## config.mk

```make
export PLATFORM = ihp-sg13g2
export DESIGN_NAME = matvec_engine
export DESIGN_NICKNAME = d
export VERILOG_FILES = /design/src/rtl/matvec_pkg.sv /design/src/rtl/matvec_mac_lane.sv /design/src/rtl/matvec_engine.sv
export SDC_FILE = /design/constraint.sdc
export NUM_CORES = 2
export LEC_CHECK = 0
export BUFFER_PORTS_ARGS = -buffer_cell sg13g2_buf_2
export CORE_MARGIN = 20
export CORE_UTILIZATION = 64
export CTS_CLUSTER_SIZE = 6
export DETAILED_ROUTE_END_ITERATION = 16
export PLACE_DENSITY_LB_ADDON = 0.15
export RECOVER_POWER = 25
export SETUP_SLACK_MARGIN = 0.1
export SLEW_MARGIN = 20
export SYNTH_ARGS = -nofsm -noshare
export SYNTH_HDL_FRONTEND = slang
export SYNTH_HIERARCHICAL = 1
export SYNTH_SLANG_ARGS = --single-unit
export TNS_END_PERCENT = 5
```

## constraint.sdc

```tcl
create_clock -name clk -period 3.5 [get_ports clk]
set_input_delay 0.525 -clock clk [delete_from_list [all_inputs] [get_ports clk]]
set_output_delay 0.525 -clock clk [all_outputs]
set_load 0.02 [all_outputs]
```

## src/rtl/matvec_pkg.sv

```systemverilog
// ---------------------------------------------------------------------------
// matvec_pkg
// Shared types and constants for the streaming matrix-vector engine:
//   - state_t      : controller states (IDLE, LOAD, DRAIN, DONE)
//   - DEF_*        : default dimensions and widths
//   - min_acc_w()  : smallest accumulator width that cannot overflow
// ---------------------------------------------------------------------------
package matvec_pkg;

    typedef enum logic [1:0] {
        IDLE  = 2'd0,
        LOAD  = 2'd1,
        DRAIN = 2'd2,
        DONE  = 2'd3
    } state_t;

    localparam int DEF_ROWS   = 8;
    localparam int DEF_COLS   = 8;
    localparam int DEF_DATA_W = 8;
    localparam int DEF_ACC_W  = 24;

    // Full product width plus one carry bit per doubling of summed terms.
    function automatic int min_acc_w(input int data_w, input int cols);
        return 2 * data_w + $clog2(cols);
    endfunction

endpackage

```

## src/rtl/matvec_mac_lane.sv

```systemverilog
// ---------------------------------------------------------------------------
// matvec_mac_lane
// One row of the matrix-vector engine: a registered product (stage 1) and
// an accumulator that adds the registered product (stage 2).
// Build option: MATVEC_ENGINE_SIGNED_EN selects two's-complement operands
// and a sign-extended product; otherwise arithmetic is unsigned.
// Ports:
//   clk, rst_n   clock, asynchronous active-low reset
//   i_clr        zero the accumulator (wins over i_acc_en)
//   i_load       capture i_a*i_b into the product register
//   i_acc_en     add the product register into the accumulator
//   i_a, i_b     operands (DATA_W)
//   o_acc        accumulator value (ACC_W)
// ---------------------------------------------------------------------------
module matvec_mac_lane
    import matvec_pkg::*;
#(
    parameter int DATA_W = DEF_DATA_W,
    parameter int ACC_W  = DEF_ACC_W
)(
    input  logic              clk,
    input  logic              rst_n,
    input  logic              i_clr,
    input  logic              i_load,
    input  logic              i_acc_en,
    input  logic [DATA_W-1:0] i_a,
    input  logic [DATA_W-1:0] i_b,
    output logic [ACC_W-1:0]  o_acc
);

    localparam int PROD_W = 2 * DATA_W;

    logic [PROD_W-1:0] r_prod;
    logic [PROD_W-1:0] w_prod;
    logic [ACC_W-1:0]  r_acc;
    logic [ACC_W-1:0]  w_prod_ext;

`ifdef MATVEC_ENGINE_SIGNED_EN
    logic signed [PROD_W-1:0] w_a_ext;
    logic signed [PROD_W-1:0] w_b_ext;

    // Widen before multiplying so the low PROD_W bits are the exact product.
    assign w_a_ext    = PROD_W'($signed(i_a));
    assign w_b_ext    = PROD_W'($signed(i_b));
    assign w_prod     = w_a_ext * w_b_ext;
    assign w_prod_ext = ACC_W'($signed(r_prod));
`else
    assign w_prod     = PROD_W'(i_a) * PROD_W'(i_b);
    assign w_prod_ext = ACC_W'(r_prod);
`endif

    // NOTE: product and accumulator are plain flops, not a memory, so they
    // take the asynchronous reset like any other state.
    always_ff @(posedge clk or negedge rst_n) begin
        if (!rst_n) begin
            r_prod <= '0;
            r_acc  <= '0;
        end else begin
            // NOTE: non-blocking assignments keep every flop sampling the
            // pre-edge values, independent of statement order.
            if (i_load) begin
                r_prod <= w_prod;
            end
            if (i_clr) begin
                r_acc <= '0;
            end else if (i_acc_en) begin
                r_acc <= r_acc + w_prod_ext;
            end
        end
    end

    assign o_acc = r_acc;

endmodule

```

## src/rtl/matvec_engine.sv

```systemverilog
// ---------------------------------------------------------------------------
// matvec_engine
// Streaming matrix-vector multiply: C[i] = sum_j A[i][j]*B[j].
// One beat carries column j of A and element B[j]; ROWS MAC lanes run in
// parallel through a 2-stage multiply/accumulate pipeline.
// Build option: MATVEC_ENGINE_SIGNED_EN (two's-complement arithmetic,
// implemented in matvec_mac_lane); handshake and timing are unaffected.
// Ports:
//   clk, rst_n   clock, asynchronous active-low reset
//   clr          synchronous clear/abort, highest priority
//   start        begin an operation (honoured in IDLE and DONE)
//   in_valid     input beat valid
//   in_ready     engine accepts a beat (LOAD only)
//   in_b         vector element B[j]
//   in_a         column j of A, row i at [i*DATA_W +: DATA_W]
//   busy         operation in progress (LOAD, DRAIN)
//   done         one-cycle completion pulse
//   result       C[i] at [i*ACC_W +: ACC_W], held until next start/clr
// ---------------------------------------------------------------------------
module matvec_engine
    import matvec_pkg::*;
#(
    parameter int ROWS   = DEF_ROWS,
    parameter int COLS   = DEF_COLS,
    parameter int DATA_W = DEF_DATA_W,
    parameter int ACC_W  = DEF_ACC_W
)(
    input  logic                   clk,
    input  logic                   rst_n,
    input  logic                   clr,
    input  logic                   start,
    input  logic                   in_valid,
    output logic                   in_ready,
    input  logic [DATA_W-1:0]      in_b,
    input  logic [ROWS*DATA_W-1:0] in_a,
    output logic                   busy,
    output logic                   done,
    output logic [ROWS*ACC_W-1:0]  result
);

    if (ACC_W < min_acc_w(DATA_W, COLS)) begin : g_acc_w_check
        $error("matvec_engine: ACC_W too small for DATA_W and COLS");
    end

    localparam int CNT_W = $clog2(COLS + 1);

    state_t           r_state;
    state_t           w_state_nxt;
    logic [CNT_W-1:0] r_beat_cnt;
    logic             r_p_valid;
    logic             w_accept;
    logic             w_start_op;
    logic             w_last_beat;
    logic             w_clr_acc;

    // clr discards a beat presented in the same cycle.
    assign w_accept    = in_valid && in_ready && !clr;
    assign w_start_op  = start && !clr && (r_state == IDLE || r_state == DONE);
    assign w_last_beat = (r_beat_cnt == CNT_W'(COLS - 1));
    assign w_clr_acc   = clr || w_start_op;

    // State register
    always_ff @(posedge clk or negedge rst_n) begin
        if (!rst_n) begin
            r_state <= IDLE;
        end else begin
            r_state <= w_state_nxt;
        end
    end

    // Next-state logic
    always_comb begin
        // NOTE: default first so every path assigns and no latch is inferred.
        w_state_nxt = r_state;
        case (r_state)
            IDLE:    if (start) w_state_nxt = LOAD;
            LOAD:    if (w_accept && w_last_beat) w_state_nxt = DRAIN;
            DRAIN:   w_state_nxt = DONE;
            DONE:    w_state_nxt = start ? LOAD : IDLE;
            default: w_state_nxt = IDLE;
        endcase
        if (clr) begin
            w_state_nxt = IDLE;
        end
    end

    // Output logic
    always_comb begin
        in_ready = 1'b0;
        busy     = 1'b0;
        done     = 1'b0;
        case (r_state)
            LOAD: begin
                in_ready = 1'b1;
                busy     = 1'b1;
            end
            DRAIN:   busy = 1'b1;
            DONE:    done = 1'b1;
            default: ;
        endcase
    end

    // Beat counter and stage-1 valid; the valid steers stage-2 accumulation.
    always_ff @(posedge clk or negedge rst_n) begin
        if (!rst_n) begin
            r_beat_cnt <= '0;
            r_p_valid  <= 1'b0;
        end else if (clr) begin
            r_beat_cnt <= '0;
            r_p_valid  <= 1'b0;
        end else begin
            r_p_valid <= w_accept;
            if (w_start_op) begin
                r_beat_cnt <= '0;
            end else if (w_accept) begin
                r_beat_cnt <= r_beat_cnt + 1'b1;
            end
        end
    end

    for (genvar g = 0; g < ROWS; g++) begin : g_lane
        matvec_mac_lane #(
            .DATA_W (DATA_W),
            .ACC_W  (ACC_W)
        ) u_lane (
            .clk      (clk),
            .rst_n    (rst_n),
            .i_clr    (w_clr_acc),
            .i_load   (w_accept),
            .i_acc_en (r_p_valid),
            .i_a      (in_a[g*DATA_W +: DATA_W]),
            .i_b      (in_b),
            .o_acc    (result[g*ACC_W +: ACC_W])
        );
    end

endmodule
```

== Word-level counts from Yosys, hierarchy flattened ==
Index checks and enable logic that the tools add are counted.
Word-level totals
  output and inout bits: 195
  RAM bits: 0
  bits in registers: 327
  latch bits: 0
  ROM bits: 0
  memories: 0
  bits of input ports: 77
Operators by class
  bitwise operators: 0
  equal/unequal tests: 6
  divide/modulo/power cells: 0
  reductions and logical operators: 13
  shifts and indexed selects: 0
  magnitude comparators: 0
  add/sub/neg operators: 9
  multiply operators: 8
  muxes and demuxes: 28
Operators with widths (number)
  two-way mux 24 bit: 16
  adder 24 x 16 -> 24 bit: 8
  multiplier 8 x 8 -> 16 bit: 8
  two-way mux 4 bit: 3
  one-hot mux 2 bit (4 select lines): 1
  two-way mux 2 bit: 3
  != test 3 bit, second input constant: 2
  logical AND 1 bit: 5
  two-way mux 1 bit: 5
  adder 4 x 1 -> 4 bit, second input constant: 1
  equality test 2 bit, second input constant: 2
  equality test 4 x 3 -> 1 bit, second input constant: 1
  nonzero test 3 bit: 1
  equality test 2 x 1 -> 1 bit, second input constant: 1
  logical NOT 2 bit: 1
  logical OR 1 bit: 2
  AND reduction 2 bit: 1
  nonzero test 2 bit: 1
  OR reduction 2 bit: 1
  logical NOT 1 bit: 1

== Longest topological paths before layout ==
  word-level depth: 8
  mapped depth: 23
  mapped depth without buffers: 16

== Modules after synthesis ==
Netlist, hierarchy kept.
By module, submodules not included
  matvec_mac_lane: area each 9076.4 um^2, sequential area each 1959.6 um^2, instances 8, cells an instance 739
  matvec_engine: area each 662.3 um^2, sequential area each 342.9 um^2, instances 1, cells an instance 39

== Least setup slack after synthesis ==
Ideal clock, no wire load.
  path kind: input-to-reg
  start: input port in_b[3]
  end: register g_lane[0].u_lane.r_prod[13]
  cell stages on the path: 21
  slack: 0.490 ns
  arrival: 2.889 ns
  cells stage by stage: buf_2 buf_4 nand2_1 xnor2_1 xnor2_1 xnor2_1 xnor2_1 xor2_1 nand3_1 a221oi_1 nor3_1 o21ai_1 nand3_1 buf_4 a22oi_1 buf_4 and2_1 buf_2 a221oi_1 and4_1 or3_1
On the way
  word-level cells in the longest chain between the ends: 1
RTL lines
  start: declaration: line matvec_engine.sv:34  | input logic [DATA_W-1:0] in_b,
  multiplier 8 x 8 -> 16 bit: line matvec_mac_lane.sv:48  | assign w_prod = PROD_W'(i_a) * PROD_W'(i_b);
  end signal: assignment: line matvec_mac_lane.sv:62  | r_prod <= w_prod;
  end: declaration: line matvec_mac_lane.sv:33  | logic [PROD_W-1:0] r_prod;
Every way passes these cells.
A chain may end at the register's enable or synchronous reset.

== Worst setup path after layout ==
  start: input port in_b[4]
  end: register g_lane[4].u_lane.r_prod[13]
On the way
  word-level cells in the longest chain between the ends: 1
RTL lines (line)
  multiplier 8 x 8 -> 16 bit: matvec_mac_lane.sv:48
  end signal: assignment: matvec_mac_lane.sv:62
  end: declaration: matvec_mac_lane.sv:33
Every way passes these cells.

==> results by group <==
STA
  – Post-route clock period utilization: 95.6%
  – Pins over their fanout limit: 0
  – Slack of the critical path: 0.153 ns
  – Final number of setup-violating endpoints: 0
  – Worst clock skew: 0.0162 ns
  – Setup repair after global routing missed its margin: true
  – Max transition margin: 78.0%
  – Shortest period the worst path allows: 3.35 ns
  – Max Clk Rate: 299 MHz
  – Worst slack on hold paths: 0.329 ns
  – Worst-Margin Slew: 0.551 ns
  – Hold Fails Final Rpt: 0
  – Max-slew violation count: 0

CTS
  – CTS H-tree lvls: 3
  – Count of clock tree sinks: 327
  – Buffer cell driving the clock tree root: sg13g2_buf_16
  – Number of hold-repair buffers added at the cts stage: 0
  – TritonCTS clock tree: done
  – Number of buffers inserted during clock tree synthesis: 64
  – Clock slew at the register clock pins of the worst setup and hold paths: 0.02 ns
  – Clk buf depth: 3
  – Latest clock arrival within the worst-skew pair: 0.30 ns

Global routing
  – Combined global-route utilization of all metal layers: 12.7%
  – Pin count of the biggest net entering global routing: 9
  – Leftover overflow at the end of global routing: 0
  – First-pass GRT wire length: 231000 um
  – Number of global-route vias before repair: 37820
  – Antenna violations before repair: 1

Pwr
  – Part of the power in registers: 38.5%
  – Leakage power summed over all cells: 2.49 uW
  – Net switching power of the design: 5270 uW
  – Power density cells: 211 nW/um^2
  – Total Power: 16700 uW
  – Internal cell power: 11400 uW
  – Gate power share: 37.8%
  – Clock network fraction of design power: 23.7%
  – Peak supply drop: 5580 uV
  – Switching power as a share of total power: 31.6%

Floorplan
  – Initial Utilization: 65.2%
  – Die area: 143000 um^2
  – Core area: 112000 um^2
  – Chip Width: 378 um
  – Row count: 88
  – Number of ports placed on the die boundary: 272
  – Die outline height: 378 um
  – Total number of tap cells: 0

Routing
  – Metal3 wirelength from detailed routing: 63300 um
  – Average routed wire per standard cell: 22.7 um
  – Via density: 6.24
  – Wire length on Metal2: 75700 um
  – Sum of routed wire length over all layers: 145000 um
  – Total vias in the final route: 40088
  – Post-route ant nets: 0
  – DRC: 0
  – Metal4 wire length: 6400 um
  – Number of DRC violations after detailed-routing iteration 0: 2310
  – Number of iterations in the first detailed-routing pass: 5

Finish
  – Final core utilization: 70.2%
  – Area used by multi-input combinational logic: 51600 um^2
  – Reg area: 16000 um^2
  – Proportion of layout cells with a drive suffix above 1: 6.00%
  – Total of fill cells in the finished design: 5847
  – Number of nets in the final layout: 6498
  – Synthesis-to-layout area growth: 7.71%
  – Number of antenna repair diodes: 0

Worst setup path
  – Crit Path Category: in -> reg
  – Crit Path Max Fanout: 7
  – Signal arrival time at the worst endpoint: 3.51 ns
  – Setup crit start kind: primary input
  – Data required time at the worst endpoint: 3.66 ns
  – Crit path capture type: flop

Run
  – Max cap viols: 0

Yosys
  – Synthesized netlist cell count: 5951
  – Post-Synthesis Mean Instance Area: 12.3 um^2
  – Register area share after synthesis: 21.9%
  – Flip-flop and latch count after synthesis: 327
  – Number of nets produced by synthesis: 6028
  – Number of unique standard cell types used by synthesis: 32
  – Count of yosys warnings during synthesis: 11
  – Summed instance area of the synthesized netlist: 73300 um^2

Placement
  – Pre-CTS setup slack: -0.138 ns
  – Gpl congestion: 0.519
  – Port buffer count: 271
  – HPWL after detailed placement: 117000 um

Outcome
  – Run status: finished, final reports clean

Worst hold path
  – Worst Hold Class: reg -> reg
## cells in the mapped netlist
| library cell | count | area share [%] |
|---|---|---|
| sg13g2_nor2_1 | 575 | 5.7 |
| sg13g2_a21oi_2 | 8 | 0.16 |
| sg13g2_xor2_1 | 384 | 7.6 |
| sg13g2_dfrbpq_1 | 327 | 22 |
| sg13g2_or2_1 | 144 | 1.8 |
| sg13g2_or3_1 | 24 | 0.42 |
| sg13g2_nand2_2 | 24 | 0.36 |
| sg13g2_nand3b_1 | 56 | 0.97 |
| sg13g2_a22oi_1 | 216 | 3.2 |
| sg13g2_xnor2_1 | 621 | 12 |
| sg13g2_nand2b_1 | 113 | 1.4 |
| sg13g2_and3_1 | 24 | 0.42 |
| sg13g2_nand3_1 | 152 | 1.9 |
| sg13g2_buf_1 | 296 | 2.9 |
| sg13g2_and4_1 | 40 | 0.79 |
| sg13g2_a21oi_1 | 338 | 4.2 |
| sg13g2_a221oi_1 | 104 | 2.1 |
| sg13g2_buf_16 | 8 | 0.50 |
| sg13g2_nand2b_2 | 1 | 0.020 |
| sg13g2_nor3_1 | 83 | 1.0 |
| sg13g2_inv_1 | 164 | 1.2 |
| sg13g2_mux2_1 | 144 | 3.6 |
| sg13g2_nor4_2 | 2 | 0.059 |
| sg13g2_a21o_1 | 96 | 1.7 |
| sg13g2_nand4_1 | 104 | 1.5 |
| sg13g2_buf_2 | 96 | 1.2 |
| sg13g2_nand2_1 | 817 | 8.1 |
| sg13g2_and2_1 | 258 | 3.2 |
| sg13g2_buf_4 | 72 | 1.4 |
| sg13g2_nor2b_1 | 131 | 1.6 |
| sg13g2_o21ai_1 | 513 | 6.4 |
| sg13g2_buf_8 | 16 | 0.52 |
## worst max-delay path, cell delays in order
cell and delay (ns):
sg13g2_buf_2 0.13, sg13g2_buf_2 0.16, sg13g2_buf_2 0.13, sg13g2_nand2_1 0.10, sg13g2_mux2_1 0.14, sg13g2_o21ai_1 0.17, sg13g2_o21ai_1 0.13, sg13g2_o21ai_1 0.12
sg13g2_xor2_1 0.22, sg13g2_nand3_1 0.15, sg13g2_buf_1 0.10, sg13g2_a221oi_1 0.18, sg13g2_nor3_1 0.10, sg13g2_o21ai_1 0.13, sg13g2_nand3_1 0.19, sg13g2_a22oi_1 0.13
sg13g2_buf_2 0.13, sg13g2_buf_1 0.09, sg13g2_and4_1 0.15, sg13g2_a221oi_1 0.05, sg13g2_and4_1 0.13, sg13g2_or3_1 0.15
## state kept, by name, indices dropped and copies added, names as in the netlist
signal,count
g_lane.u_lane/r_prod,128
r_state,2
r_beat_cnt,4
r_p_valid,1
g_lane.u_lane/o_acc,192
## per-layer routing
metal / vias up / share of wire (%) / global-route usage (%)
Metal4: 6 / 4.4 / 0.106
Metal5: - / 0.021 / 0
Metal2: 17872 / 52 / 31.5
Metal1: 21117 / - / -
Metal3: 1093 / 44 / 20.3
## metrics by stage
stage | instances | area (um^2) | TNS, ns
floorplan | 5951 | 73300 | 0
global placement | 6286 | 75600 | 0
detailed placement | 6287 | 75600 | -0.864
CTS | 6354 | 78500 | 0
global route | 6422 | 78900 | -0.0142
finish | 6422 | 78900 | 0
## final timing paths
path / from / to / slack, ns / depth (start not counted)
max in group asynchronous: rst_n / g_lane[1].u_lane/o_acc[11]$_DFFE_PN0P_ / 1.75 / 5
hold / removal: g_lane[4].u_lane/o_acc[23]$_DFFE_PN0P_ / g_lane[4].u_lane/o_acc[23]$_DFFE_PN0P_ / 0.33 / 2
setup / recovery: in_b[4] / g_lane[4].u_lane/r_prod[13]$_DFFE_PN0P_ / 0.15 / 22
min in group asynchronous: rst_n / g_lane[2].u_lane/o_acc[7]$_DFFE_PN0P_ / 0.90 / 1
setup reg to reg: g_lane[2].u_lane/o_acc[0]$_DFFE_PN0P_ / g_lane[2].u_lane/o_acc[23]$_DFFE_PN0P_ / 0.55 / 16
hold reg to reg: g_lane[4].u_lane/o_acc[23]$_DFFE_PN0P_ / g_lane[4].u_lane/o_acc[23]$_DFFE_PN0P_ / 0.33 / 2
## power by group through the flow
stage | clock [uW] | sequential (uW) | combinational (uW)
after CTS | 3980 | 6430 | 6150
after global routing | 4130 | 6520 | 6970
final | 3960 | 6430 | 6310
after global placement | 0 | 6440 | 5960
after detailed placement | 0 | 6470 | 6110
after floorplan | 0 | 6280 | 5200
## cell families (layout without fill, tap and decap cells)
group	count (synthesis)	in the layout	synth area share (%)
and+or+nand+nor	2548	2548	29.3
buffers and inverters	652	1123	7.78
xor gates and xnor gates	1005	1005	19.9
AOI/OAI and AO/OA	1275	1275	17.6
DFF	327	327	21.9
muxes	144	144	3.57
## cell type report
type                       count  share of cell area (%)
timing repair buffer         892                    9.48
clock inverter                 2                  0.0161
inverter                     164                    1.13
multi-input combinational   4972                    65.3
clock buffer                  65                    3.74
sequential                   327                    20.3
## cells in the final DEF (no fill, tap or decap), types with 28 or more instances in the layout
master and count:
sg13g2_xnor2_1 621, sg13g2_or2_1 144, sg13g2_nand2b_1 114, sg13g2_inv_1 165, sg13g2_mux2_1 144, sg13g2_buf_8 28, sg13g2_nand3b_1 56, sg13g2_nor3_1 82
sg13g2_a21o_1 96, sg13g2_buf_1 610, sg13g2_nor2b_1 131, sg13g2_buf_16 67, sg13g2_nand2_1 817, sg13g2_dfrbpq_1 327, sg13g2_o21ai_1 513, sg13g2_nand3_1 152
sg13g2_xor2_1 384, sg13g2_and2_1 258, sg13g2_a21oi_1 337, sg13g2_and4_1 40, sg13g2_a221oi_1 104, sg13g2_nand4_1 104, sg13g2_a22oi_1 216, sg13g2_buf_2 248
sg13g2_nor2_1 573
## repair_timing
action                                  in CTS  in global routing
endpoints found under the hold margin        0                  0
setup buffers                                0                 68
resized for setup                            0                 14
endpoints found under the setup margin       0                 26
Power figures use the tool's default switching activity.
